**src/rtl/cpu_seq_ctrl_if.sv**
```systemverilog
// Sequencer-to-datapath bundle: IR opcode/flags and debug controls in,
// phase, strobes, stall and retired-instruction count out.
interface cpu_seq_ctrl_if #(
    parameter int CNT_WIDTH = 16
);
    logic [2:0]           opcode;
    logic                 zero;
    logic                 resume;
    logic                 step_en;
    logic                 step;
    logic [2:0]           phase;
    logic                 mem_rd;
    logic                 load_ir;
    logic                 inc_pc;
    logic                 load_ac;
    logic                 load_pc;
    logic                 mem_wr;
    logic                 halt;
    logic                 stalled;
    logic [CNT_WIDTH-1:0] instr_cnt;

    modport master (
        output opcode, zero, resume, step_en, step,
        input  phase, mem_rd, load_ir, inc_pc, load_ac, load_pc, mem_wr,
               halt, stalled, instr_cnt
    );

    modport slave (
        input  opcode, zero, resume, step_en, step,
        output phase, mem_rd, load_ir, inc_pc, load_ac, load_pc, mem_wr,
               halt, stalled, instr_cnt
    );
endinterface

```
**src/rtl/cpu_seq_ctrl.sv**
```systemverilog
// 8-phase fetch/execute sequencer for the accumulator CPU with halt/resume,
// single-step debug and a retired-instruction counter.
module cpu_seq_ctrl #(
    parameter int CNT_WIDTH = 16
) (
    input  logic          clk,
    input  logic          rst_n,
    cpu_seq_ctrl_if.slave bus
);
    typedef enum logic [2:0] {
        INST_ADDR  = 3'd0,
        INST_FETCH = 3'd1,
        INST_LOAD  = 3'd2,
        IDLE       = 3'd3,
        OP_ADDR    = 3'd4,
        OP_FETCH   = 3'd5,
        ALU_OP     = 3'd6,
        STORE      = 3'd7
    } phase_t;

    typedef enum logic [2:0] {
        OP_HLT = 3'b000,
        OP_SKZ = 3'b001,
        OP_ADD = 3'b010,
        OP_AND = 3'b011,
        OP_XOR = 3'b100,
        OP_LDA = 3'b101,
        OP_STO = 3'b110,
        OP_JMP = 3'b111
    } opcode_t;

    phase_t               phase_q, phase_d;
    logic                 halted_q, halted_d;
    logic                 step_wait_q, step_wait_d;
    logic                 boot_q;
    logic [CNT_WIDTH-1:0] cnt_q, cnt_d;

    opcode_t op;
    logic    aluop;
    logic    waiting;
    logic    mem_rd, load_ir, inc_pc, load_ac, load_pc, mem_wr, halt;

    assign op    = opcode_t'(bus.opcode);
    assign aluop = (op == OP_ADD) || (op == OP_AND) || (op == OP_XOR) || (op == OP_LDA);

    // The first phase 0 after reset behaves as if a 7->0 transition just happened.
    assign waiting = step_wait_q || (boot_q && rst_n && bus.step_en && (phase_q == INST_ADDR));

    always_ff @(posedge clk or negedge rst_n) begin
        if (!rst_n) begin
            phase_q     <= INST_ADDR;
            halted_q    <= 1'b0;
            step_wait_q <= 1'b0;
            boot_q      <= 1'b1;
            cnt_q       <= '0;
        end else begin
            // NOTE: non-blocking assignments so every register samples pre-edge values.
            phase_q     <= phase_d;
            halted_q    <= halted_d;
            step_wait_q <= step_wait_d;
            boot_q      <= 1'b0;
            cnt_q       <= cnt_d;
        end
    end

    always_comb begin
        // NOTE: every output gets a default first so no path infers a latch.
        phase_d     = phase_q;
        halted_d    = halted_q;
        step_wait_d = step_wait_q;
        cnt_d       = cnt_q;
        mem_rd      = 1'b0;
        load_ir     = 1'b0;
        inc_pc      = 1'b0;
        load_ac     = 1'b0;
        load_pc     = 1'b0;
        mem_wr      = 1'b0;
        halt        = 1'b0;

        if (halted_q) begin
            if (bus.resume) begin
                halted_d = 1'b0;
                phase_d  = OP_FETCH;
            end
        end else if (waiting) begin
            if (bus.step || !bus.step_en) begin
                step_wait_d = 1'b0;
                phase_d     = INST_FETCH;
            end else begin
                step_wait_d = 1'b1;
            end
        end else if (phase_q == OP_ADDR && op == OP_HLT) begin
            halted_d = 1'b1;
        end else begin
            phase_d = phase_t'(phase_q + 3'd1);
            if (phase_q == STORE) begin
                cnt_d       = cnt_q + CNT_WIDTH'(1);
                step_wait_d = bus.step_en;
            end
        end

        if (halted_q) begin
            halt = 1'b1;
        end else begin
            case (phase_q)
                INST_FETCH: mem_rd = 1'b1;
                INST_LOAD, IDLE: begin
                    mem_rd  = 1'b1;
                    load_ir = 1'b1;
                end
                OP_ADDR: begin
                    inc_pc = 1'b1;
                    halt   = (op == OP_HLT);
                end
                OP_FETCH: mem_rd = aluop;
                ALU_OP: begin
                    mem_rd  = aluop;
                    inc_pc  = (op == OP_SKZ) && bus.zero;
                    load_pc = (op == OP_JMP);
                end
                STORE: begin
                    mem_rd  = aluop;
                    load_ac = aluop;
                    inc_pc  = (op == OP_JMP);
                    load_pc = (op == OP_JMP);
                    mem_wr  = (op == OP_STO);
                end
                default: ;
            endcase
        end
    end

    assign bus.phase     = phase_q;
    assign bus.mem_rd    = mem_rd;
    assign bus.load_ir   = load_ir;
    assign bus.inc_pc    = inc_pc;
    assign bus.load_ac   = load_ac;
    assign bus.load_pc   = load_pc;
    assign bus.mem_wr    = mem_wr;
    assign bus.halt      = halt;
    assign bus.stalled   = halted_q || waiting;
    assign bus.instr_cnt = cnt_q;
endmodule

```
**src/flat_wrapper.sv**
```systemverilog
// flat-port wrapper written by rule: the top's interface ports become plain ports
module cpu_seq_ctrl_flat 
#(
    parameter int CNT_WIDTH = 16
)
  (clk, rst_n, bus_opcode, bus_zero, bus_resume, bus_step_en, bus_step, bus_phase, bus_mem_rd, bus_load_ir, bus_inc_pc, bus_load_ac, bus_load_pc, bus_mem_wr, bus_halt, bus_stalled, bus_instr_cnt);
  cpu_seq_ctrl_if #(.CNT_WIDTH(CNT_WIDTH)) bus_i ();
  input  logic clk;
  input  logic rst_n;
  input wire logic [$bits(bus_i.opcode)-1:0] bus_opcode;
  input wire logic [$bits(bus_i.zero)-1:0] bus_zero;
  input wire logic [$bits(bus_i.resume)-1:0] bus_resume;
  input wire logic [$bits(bus_i.step_en)-1:0] bus_step_en;
  input wire logic [$bits(bus_i.step)-1:0] bus_step;
  output wire logic [$bits(bus_i.phase)-1:0] bus_phase;
  output wire logic [$bits(bus_i.mem_rd)-1:0] bus_mem_rd;
  output wire logic [$bits(bus_i.load_ir)-1:0] bus_load_ir;
  output wire logic [$bits(bus_i.inc_pc)-1:0] bus_inc_pc;
  output wire logic [$bits(bus_i.load_ac)-1:0] bus_load_ac;
  output wire logic [$bits(bus_i.load_pc)-1:0] bus_load_pc;
  output wire logic [$bits(bus_i.mem_wr)-1:0] bus_mem_wr;
  output wire logic [$bits(bus_i.halt)-1:0] bus_halt;
  output wire logic [$bits(bus_i.stalled)-1:0] bus_stalled;
  output wire logic [$bits(bus_i.instr_cnt)-1:0] bus_instr_cnt;
  assign bus_i.opcode = bus_opcode;
  assign bus_i.zero = bus_zero;
  assign bus_i.resume = bus_resume;
  assign bus_i.step_en = bus_step_en;
  assign bus_i.step = bus_step;
  assign bus_phase = bus_i.phase;
  assign bus_mem_rd = bus_i.mem_rd;
  assign bus_load_ir = bus_i.load_ir;
  assign bus_inc_pc = bus_i.inc_pc;
  assign bus_load_ac = bus_i.load_ac;
  assign bus_load_pc = bus_i.load_pc;
  assign bus_mem_wr = bus_i.mem_wr;
  assign bus_halt = bus_i.halt;
  assign bus_stalled = bus_i.stalled;
  assign bus_instr_cnt = bus_i.instr_cnt;
  cpu_seq_ctrl #(.CNT_WIDTH(CNT_WIDTH)) u_core (.clk(clk), .rst_n(rst_n), .bus(bus_i));
endmodule
```
**config.mk**
```make
export PLATFORM = asap7
export DESIGN_NAME = cpu_seq_ctrl_flat
export DESIGN_NICKNAME = d
export VERILOG_FILES = /design/src/rtl/cpu_seq_ctrl_if.sv /design/src/rtl/cpu_seq_ctrl.sv /design/src/flat_wrapper.sv
export SDC_FILE = /design/constraint.sdc
export NUM_CORES = 1
export LEC_CHECK = 0
export BUFFER_PORTS_ARGS = -buffer_cell BUFx4_ASAP7_75t_R
export CAP_MARGIN = 0
export CORE_ASPECT_RATIO = 1.25
export CORE_MARGIN = 2
export CORE_UTILIZATION = 53
export CORNER = WC
export CTS_CLUSTER_SIZE = 25
export DETAILED_ROUTE_END_ITERATION = 16
export PLACE_DENSITY = 0.91
export SYNTH_ARGS = -nofsm -noshare
export SYNTH_HDL_FRONTEND = slang
export SYNTH_SLANG_ARGS = --single-unit
```
**constraint.sdc**
```tcl
# times in ps, capacitances in fF
create_clock -name clk -period 520 [get_ports clk]
set_clock_uncertainty 10 [all_clocks]
set_input_delay 26 -clock clk [delete_from_list [all_inputs] [get_ports clk]]
set_output_delay 26 -clock clk [all_outputs]
set_load 1 [all_outputs]
```
==> metrics.yaml, run 1 <==
floorplanning:
  dieArea_um2: 98.97
  core_um2: 32.53
  rows: 23
  die_h_um: 10.63
  die_x_um: 9.307
  start_util_pct: 57.37
  ios: 36
timing:
  finalMaxSlewViolations: 0
  fin_crit_sh_pct: 91.18
  hold_viol_final: 0
  rsz0062_at_grt: "false"
  setup-violations-final: 0
  slew_headroom_pct: 53.27
  clock.fmax_mhz: 2109
  worst_slew_pin_slew_ps: 149.5
  tns_ps: 0
  min_period_ps: 474.1
placed_design:
  portBuffers: 35
  dp_hpwl_um: 338.2
  gp_congestion: 0.5396
pwr:
  power_frac_comb_pct: 60.8
  p_per_area_nw_per_um2: 7085
  p_switching_uw: 66.77
  p_leak_uw: 0.3085
  netSwitchingFraction_pct: 37.45
  seq_power_share_pct: 27.2
  ir_worst_vdd_mv: 6.586
  power_frac_clock_pct: 11.9
  p_int_uw: 111.2
cells_and_area:
  antenna-diode-count: 0
  nFillCells: 170
  fin_nets: 208
  syn_to_final_growth_pct: 34.85
  fin_util_pct: 77.36
  drive_gt1_share_pct: 39.90
logic_synthesis:
  ys_seq_area_share_pct: 44.69
  yosys_warnings: 1
  synthCells: 134
  ys_types: 27
  synth_top_cell_area_share_pct: 44.69
  ys_async_sr_fraction_pct: 100.0
  syn_area_um2: 18.66
  synth_seq_cells: 22
  avgSynthCellArea_um2: 0.1393
  post-synth-top-count-cell: "INVx1"
  synth_commonest_cells: "INVx1, DFFASRHQNx1, OR3x1, XNOR2x2, AND2x2"
  yosys-top-cells-area: "DFFASRHQNx1, XNOR2x2, INVx1"
  synth-main-ff-cell: "DFFASRHQNx1"
  yosys.area.top_type: "DFFASRHQNx1"
clock_network:
  h-tree-depth: 1
  path_clk_slew_ps: 56
  ctsResizeCount: 0
  cts_tree: "built"
  root_buffer: "BUFx2"
  cts.path.max_buffers: 2
  clk_latency_ps: 70
  clock_sinks: 22
  cts_buffers: 3
worst_setup_path:
  worstSetupEndpointType: "flip-flop"
  path_cells: "OR3x1 -> OR4x1 -> OR5x1 -> OR4x1 -> XNOR2x1"
  crit_required_ps: 554
  crit_fanout: 4
  criticalPathCategory: "reg -> reg"
  crit_path_start_kind: "flip-flop"
  slowest_stage: "DFFASRHQNx1"
  max_stage_delay_ps: 122
  cpLargestDelayFamily: "simple AND/OR/NAND/NOR gates"
  cpMostUsedCell: "OR4x1"
  cp.arrival_ps: 508
  path_buf_inv: 0
route:
  drc: 0
  wl_per_cell_um: 1.668
  wl_um: 407
  drtIter0Drc: 15
  drtAntennaViolNets: 0
  vias_per_cell: 5.709
  vias: 1393
  drt_pass1_iterations: 4
global_routing:
  grt_overflow: 0
  grt_max_degree: 23
  grt_usage_pct: 5.085
  grt_pass1_vias: 1359
  grt_pass1_wl_um: 664
worst_hold_path:
  min_path_type: "in -> reg"
run_status:
  status: "finished clean"
job:
  maxCapViolCount: 0
[power groups by stage]
| stage | clock (µW) | sequential [µW] | combinational [µW] |
|---|---|---|---|
| floorplan | 0 | 50.6 | 72.9 |
| global placement | 0 | 49.2 | 107 |
| detailed placement | 0 | 49.6 | 109 |
| CTS | 21.4 | 48.6 | 109 |
| global route | 22.5 | 49.2 | 114 |
| finish | 21.3 | 48.5 | 108 |
[final timing paths]
check                                    startpoint                        to  slack (ps)  cells past startpoint
hold / removal                          bus_step_en        u_core.step_wait_q          13                      3
hold reg to reg            u_core.bus.instr_cnt[15]  u_core.bus.instr_cnt[15]          92                      2
min in group asynchronous                     rst_n   u_core.bus.instr_cnt[9]          15                      3
setup reg to reg            u_core.bus.instr_cnt[3]  u_core.bus.instr_cnt[15]          46                      5
max in group asynchronous                     rst_n             u_core.boot_q         401                      3
setup / recovery            u_core.bus.instr_cnt[3]  u_core.bus.instr_cnt[15]          46                      5
[stage by stage]
step                hold WS (ps)  instances  setup WS [ps]  instance area, µm²  total power [µW]
detailed placement         36.90        237          51.30               24.55             158.3
global route               10.92        244          28.71               25.17             185.7
finish                     12.70        244          45.86               25.17             178.3
global placement           36.16        237          59.77               24.55             155.7
floorplan                 -26.84        155          59.81               19.58             123.5
CTS                        11.89        244          44.42               25.17             179.2
[cells by family (layout without fill, tap and decap cells)]
family / Yosys count / after routing / share of synthesized area [%]
simple gates: 46 / 46 / 22.58
buf+inv: 29 / 72 / 7.344
flops: 22 / 22 / 44.69
compound gates: 21 / 21 / 12.73
xor+xnor: 14 / 14 / 12.19
other cells: 2 / 23 / 0.4688
[routing by layer]
layer | routed length [µm] | up-vias | share of wire [%] | global-route usage [%]
M2 | 136 | 744 | 33 | 9.842
M3 | 209 | 90 | 51 | 10.73
M7 | 0 | - | 0 | 0
M1 | - | 541 | - | -
M5 | 17 | 0 | 4.2 | 1.902
M6 | 0 | 0 | 0 | 0
M4 | 44 | 18 | 11 | 2.181
[final cells by class]
cell class | count | area (µm²) | area share, %
multi-input combinational | 81 | 8.865 | 35.23
sequential | 22 | 8.340 | 33.14
timing repair buffer | 42 | 4.082 | 16.22
tap | 46 | 1.341 | 5.330
inverter | 26 | 1.137 | 4.519
tie | 23 | 1.006 | 3.998
clock buffer | 4 | 0.3937 | 1.564
[sequential cells by signal, summed over array words and instances (netlist names)]
register / count
u_core.step_wait_q: 1
u_core.bus.phase: 3
u_core.bus.instr_cnt: 16
u_core.halted_q: 1
u_core.boot_q: 1
[cells in the final DEF, fill, tap and decap left out, drive strengths merged]
master and n:
AOI221 1, NAND2 3, INV 26, OR5 2, AND2 8, XOR2 1, OR3 11, XNOR2 13
AND3 5, DFFASRHQN 22, OAI21 4, OR2 5, AO32 1, OA21 3, TIEHI 22, BUF 46
TIELO 1, AO21 6, OA22 2, AND4 1, OA211 3, OR4 6, AND5 1, NOR2 4
AOI21 1
[worst reg2reg max path: stages (launching register included)]
cell	delay, ps
DFFASRHQNx1	122
OR3x1	54
OR4x1	72
OR5x1	96
OR4x1	72
XNOR2x1	21
[repair_timing]
| action | 4_1_cts | 5_1_grt |
|---|---|---|
| setup buffers | 0 | 0 |
| endpoints found under the hold margin | 23 | 0 |
| hold buffers | 3 | 0 |
Note: power is estimated with default switching activity, not from simulation.
==> inputs of run 2 (changes only) <==
- ABC_AREA: default -> 1
- CORE_ASPECT_RATIO: 1.25 -> 1.5
- CORE_UTILIZATION: 53 -> 55
- PLACE_DENSITY: 0.91 -> 0.92
==> run 2 against run 1 <==
Non-clock buffer count decreased by 4. Worst setup slack got worse by 9.9 ps. Total power up 16%.
==> metrics.yaml, run 2 <==
logic_synthesis:
  synth_top_cell_area_share_pct: 39.34  # -5.3 points
  ys_types: 26  # -3.7%
  avgSynthCellArea_um2: 0.1317  # -5.5%
  synth_seq_cells: 22  # unchanged
  yosys-top-cells-area: "DFFASRHQNx1, NOR2x1, AOI21x1"
  synth-main-ff-cell: "DFFASRHQNx1"
  synthCells: 161  # +20%
  ys_async_sr_fraction_pct: 100.0  # unchanged
  syn_area_um2: 21.20  # +14%
  post-synth-top-count-cell: "INVx1"
  synth_commonest_cells: "INVx1, DFFASRHQNx1, NOR2x1"
  yosys.area.top_type: "DFFASRHQNx1"
  yosys_warnings: 1  # unchanged
  ys_seq_area_share_pct: 39.34  # -5.3 points
cells_and_area:
  drive_gt1_share_pct: 31.08  # -8.8 points
  multiInputGateArea_um2: 11.15  # +26%
  mostFrequentLayoutCell: "BUFx4"
  antenna-diode-count: 0  # unchanged
  layout_common_cells: "BUFx4, INVx1, DFFASRHQNx1, TIEHIx1, NOR2x1"
  largest_reg_flops: 16  # unchanged
  regArea_um2: 8.340  # unchanged
  nFillCells: 181  # +6.5%
  fin_nets: 232  # +12%
  syn_to_final_growth_pct: 30.81
timing:
  worst_slack_ps: 35.92  # -9.939 ps
  worst_slew_pin_slew_ps: 147.5  # -1.995 ps
  hold_viol_final: 0  # unchanged
  clock.fmax_mhz: 2066  # -2.1%
  min_period_ps: 484.1  # +9.939 ps
  tns_ps: 0  # unchanged
  finalMaxSlewViolations: 0  # unchanged
  setup-violations-final: 0  # unchanged
  fin_crit_sh_pct: 93.09  # +1.9 points
  rsz0062_at_grt: "false"
  hold_ws_ps: 6.041  # -6.663 ps
  slew_headroom_pct: 53.90  # +0.62 points
clock_network:
  h-tree-depth: 1  # unchanged
  clk_latency_ps: 70  # about the same
  clock_sinks: 22  # unchanged
  cts_tree: "built"
  cts_setup_buffers: 0  # unchanged
  cts.path.max_buffers: 2  # unchanged
  path_clk_slew_ps: 56  # about the same
  hold_buffers: 1  # -2
  ctsResizeCount: 0  # unchanged
  cts_buffers: 3  # unchanged
  root_buffer: "BUFx2"
worst_setup_path:
  criticalPathCategory: "reg -> reg"
  path_buf_inv: 0  # unchanged
  worstSetupEndpointType: "flip-flop"
  path_cells: "NAND2x2 -> NOR2x1 -> AOI21x1 -> NAND2x2 -> NOR2x2 -> AOI21x1 -> AOI21x1"
  cpLargestDelayFamily: "simple AND/OR/NAND/NOR gates"
  crit_fanout: 9  # +5
  max_stage_delay_ps: 130  # +8 ps
  cp.arrival_ps: 517  # +9 ps
  crit_required_ps: 553  # about the same
  crit_path_start_kind: "flip-flop"
  cpMostUsedCell: "AOI21x1"
  slowest_stage: "DFFASRHQNx1"
route:
  vias: 1500  # +7.7%
  drtAntennaViolNets: 0  # unchanged
  drc: 0  # unchanged
  vias_per_cell: 5.435  # -4.8%
  wl_m4_um: 43  # -2.3%
  wl_per_cell_um: 1.522  # -8.8%
  drt_pass1_iterations: 2  # -2
  dr_wl_m3_um: 228  # +9.1%
  wl_m2_um: 130  # -4.4%
  wl_um: 420  # +3.2%
  drtIter0Drc: 29  # +14
floorplanning:
  die_h_um: 11.60  # +9.1%
  dieArea_um2: 105.2  # +6.3%
  die_x_um: 9.069  # -2.6%
  ios: 36  # unchanged
  core_um2: 36.22  # +11%
  start_util_pct: 58.53  # +1.2 points
  rows: 27  # +17%
global_routing:
  grt_pass1_vias: 1491  # +9.7%
  grt_max_degree: 23  # unchanged
  grt_pass1_wl_um: 687  # +3.5%
  grt_overflow: 0  # unchanged
  grt_usage_pct: 5.042  # -0.043 points
worst_hold_path:
  min_path_type: "in -> reg"
pwr:
  total_power_uw: 206.4  # +16%
  p_leak_uw: 0.3074  # -0.38%
  p_per_area_nw_per_um2: 7442  # +5.0%
  ir_worst_vdd_mv: 4.739  # -28%
placed_design:
  dp_hpwl_um: 359.5  # +6.3%
  gp_congestion: 0.5186  # -3.9%
  portBuffers: 35  # unchanged
  dpl_worst_slack_ps: 44.56  # -6.748 ps
job:
  maxCapViolCount: 0  # unchanged
run_status:
  status: "finished clean"
==> run 2: changes by cell type in the layout (fill, tap and decap cells not counted), sizes merged, moves of 5 or more <==
cell   delta
INV       +6
NAND2    +13
OR4       -6
XOR2      +9
AOI21    +13
OR3      -10
XNOR2    -13
NOR2     +18
AND3      +5
==> run 2: path summary, 6_finish.rpt <==
kind / from / end / slack, ps / cells after the start
max: u_core.bus.phase[1] / u_core.bus.instr_cnt[6] / 36 / 7
min: bus_step_en / u_core.step_wait_q / 6 / 3
max reg2reg: u_core.bus.phase[1] / u_core.bus.instr_cnt[6] / 36 / 7
min reg2reg: u_core.bus.instr_cnt[10] / u_core.bus.instr_cnt[10] / 74 / 1
max in group asynchronous: rst_n / u_core.boot_q / 403 / 3
min in group asynchronous: rst_n / u_core.bus.instr_cnt[11] / 13 / 3
==> run 2: worst reg2reg max path: stages (launching register included) <==
cell	delay, ps
DFFASRHQNx1	130
NAND2x2	46
NOR2x1	34
AOI21x1	73
NAND2x2	66
NOR2x2	49
AOI21x1	25
AOI21x1	22
==> run 2: layout make-up <==
cell class | count | area share (%)
clock buffer | 4 | 1.420
inverter | 32 | 5.310
multi-input combinational | 103 | 40.22
sequential | 22 | 30.07
tap | 54 | 5.678
tie | 23 | 3.628
timing repair buffer | 38 | 13.67
==> run 2: logic make-up (layout without fill, tap and decap cells) <==
| logic type | after synthesis | after routing | share of synthesized area (%) |
|---|---|---|---|
| simple gates | 65 | 65 | 30.33 |
| buf+inv | 34 | 74 | 7.634 |
| compound gates | 28 | 28 | 14.65 |
| flops | 22 | 22 | 39.34 |
| other cells | 2 | 23 | 0.4127 |
| xor+xnor | 10 | 10 | 7.634 |
==> run 2: per-stage QoR <==
step | util (%) | cells | instance area [µm²]
3_5_place_dp | 75.28 | 271 | 27.26
5_1_grt | 76.57 | 276 | 27.73
4_1_cts | 76.57 | 276 | 27.73
2_1_floorplan | - | 182 | 22.12
6_report | 76.57 | 276 | 27.73
3_3_place_gp | 75.28 | 271 | 27.26
==> run 2: metal layers <==
metal  share of wire, %  vias up  track usage, %
M7                    0        -               0
M2                   31      815           8.879
M4                   10       19           2.462
M5                  4.0        0           1.867
M6                    0        0               0
M1                    -      590               -
M3                   54       76           11.11
==> run 2: where the power goes <==
| group | internal (µW) | leakage (µW) | total, µW | switching [µW] |
|---|---|---|---|---|
| Sequential | 48.0 | 0.0514 | 59.4 | 11.3 |
| Clock | 9.71 | 0.00613 | 21.4 | 11.7 |
| Combinational | 60.9 | 0.250 | 126 | 64.5 |
==> inputs of run 3 (changes only) <==
- CORE_UTILIZATION: 55 -> 35
- PLACE_DENSITY: 0.92 -> 0.68
==> run 3 against run 2 <==
Cell count grew 5.1%. Die area grew 33%. Non-clock buffer count grew 1. Sequential share of layout area shrank 0.33 points. Critical path type unchanged. Critical endpoint is now u_core.bus.instr_cnt[2].
==> metrics.yaml, run 3 (synthesis gave the netlist of run 2 again) <==
timing:
  rsz0062_at_grt: "false"
  hold_viol_final: 0  # unchanged
  tns_ps: 0  # unchanged
  min_period_ps: 475.4  # -8.726 ps
  worst_slew_pin_slew_ps: 147.7  # +0.2069 ps
  fin_crit_sh_pct: 91.41  # -1.7 points
  clock.fmax_mhz: 2104  # +1.8%
  slew_headroom_pct: 53.83  # -0.065 points
  finalMaxSlewViolations: 0  # unchanged
  setup-violations-final: 0  # unchanged
clock_network:
  path_clk_slew_ps: 53  # -2 ps
  clock_sinks: 22  # unchanged
  hold_buffers: 1  # unchanged
  root_buffer: "BUFx2"
  h-tree-depth: 1  # unchanged
  clk_latency_ps: 70  # about the same
  cts_tree: "built"
  ctsResizeCount: 0  # unchanged
  cts.path.max_buffers: 2  # unchanged
  cts_setup_buffers: 0  # unchanged
  cts_buffers: 3  # unchanged
global_routing:
  grt_usage_pct: 3.786  # -1.3 points
  grt_pass1_vias: 1459  # -2.1%
  grt_max_degree: 23  # unchanged
  grt_overflow: 0  # unchanged
  grt_pass1_wl_um: 686  # -0.15%
worst_setup_path:
  worstSetupEndpointType: "flip-flop"
  r2r_setup_slack_ps: 45  # +9 ps
  path_cells: "NAND2x2 -> NOR2x1 -> AOI21x1 -> NAND2x2 -> INVx2 -> AO21x1 -> AND2x2"
  cpMostUsedCell: "NAND2x2"
  max_stage_delay_ps: 129  # about the same
  crit_fanout: 9  # unchanged
  slowest_stage: "DFFASRHQNx1"
  path_buf_inv: 1  # +1
  crit_path_start_kind: "flip-flop"
  cp.arrival_ps: 508  # -8 ps
  crit_required_ps: 553  # about the same
  cpLargestDelayFamily: "simple AND/OR/NAND/NOR gates"
  criticalPathCategory: "reg -> reg"
cells_and_area:
  mostFrequentLayoutCell: "BUFx4"
  layout_common_cells: "BUFx4, INVx1, DFFASRHQNx1, TIEHIx1, NOR2x1"
  largest_reg_flops: 16  # unchanged
  nFillCells: 313  # +73%
  antenna-diode-count: 0  # unchanged
  fin_nets: 233  # +0.43%
  syn_to_final_growth_pct: 32.26
  fin_util_pct: 48.76  # -28 points
  drive_gt1_share_pct: 31.08  # unchanged
floorplanning:
  rows: 34  # +26%
  core_um2: 57.50  # +59%
  dieArea_um2: 140.1  # +33%
  die_h_um: 13.53  # +17%
  start_util_pct: 36.87  # -22 points
  die_x_um: 10.35  # +14%
  ios: 36  # unchanged
run_status:
  status: "finished clean"
placed_design:
  dp_hpwl_um: 365.9  # +1.8%
  portBuffers: 35  # unchanged
  gp_congestion: 0.5506  # +6.2%
route:
  drtAntennaViolNets: 0  # unchanged
  vias_per_cell: 5.066  # -6.8%
  drc: 0  # unchanged
  wl_um: 422  # +0.48%
  drtIter0Drc: 31  # +6.9%
  vias: 1469  # -2.1%
  wl_per_cell_um: 1.455  # -4.4%
  drt_pass1_iterations: 2  # unchanged
pwr:
  p_leak_uw: 0.3063  # -0.35%
  p_per_area_nw_per_um2: 7109  # -4.5%
  ir_worst_vdd_mv: 1.377  # -71%
job:
  maxCapViolCount: 0  # unchanged
worst_hold_path:
  min_path_type: "in -> reg"
[run 3: cell types whose count changed in the layout (fill, tap and decap cells not counted)]
cell / change
BUFx2: +1
BUFx8: -1
[run 3: worst paths after layout]
| kind | start | end | cells after the start |
|---|---|---|---|
| worst min-delay path | bus_step_en | u_core.step_wait_q | 3 |
| worst min register to register | u_core.bus.instr_cnt[14] | u_core.bus.instr_cnt[14] | 1 |
| worst max-delay path | u_core.bus.phase[1] | u_core.bus.instr_cnt[2] | 7 |
| min in group asynchronous | rst_n | u_core.bus.instr_cnt[7] | 3 |
| max in group asynchronous | rst_n | u_core.boot_q | 3 |
| worst max register to register | u_core.bus.phase[1] | u_core.bus.instr_cnt[2] | 7 |
[run 3: stage by stage]
| step | cell area, µm² | std cells | power [µW] | hold WS, ps | setup slack, ps |
|---|---|---|---|---|---|
| final | 28.04 | 290 | 199.3 | 7.281 | 44.65 |
| after global routing | 28.04 | 290 | 209.7 | 1.790 | 26.57 |
| after CTS | 28.04 | 290 | 202.4 | 5.421 | 42.90 |
| after detailed placement | 27.75 | 286 | 186.8 | 78.18 | 52.67 |
| after global placement | 27.75 | 286 | 186.8 | 73.90 | 57.13 |
| after floorplan | 22.12 | 182 | 148.8 | -26.84 | 78.51 |
[run 3: layout make-up]
type	instances	area [µm²]	area share (%)
Clock buffer	3	0.2187	0.7800
Inverter	32	1.473	5.252
Multi-Input combinational cell	103	11.15	39.78
Sequential cell	22	8.340	29.75
Tap cell	68	1.983	7.072
Tie cell	23	1.006	3.588
Timing Repair Buffer	39	3.864	13.78
[run 3: tightest hold or removal path, delay by kind of cell]
| family | cells | cell delay (ps) |
|---|---|---|
| buffers and inverters | 1 | 37 |
| AOI/OAI and AO/OA | 2 | 54 |
[run 3: routing by layer]
layer / global-route usage (%) / vias up / wire length (µm)
M5: 1.179 / 0 / 12
M2: 7.211 / 797 / 153
M6: 0 / 0 / 0
M4: 1.757 / 16 / 37
M3: 8.186 / 64 / 218
M7: 0 / - / 0
M1: - / 592 / -
[run 3: where the power goes]
group,switching (µW),internal (µW)
clock network,10.8,4.69
logic,63.3,60.8
registers,11.4,48.0
total,85.5,114
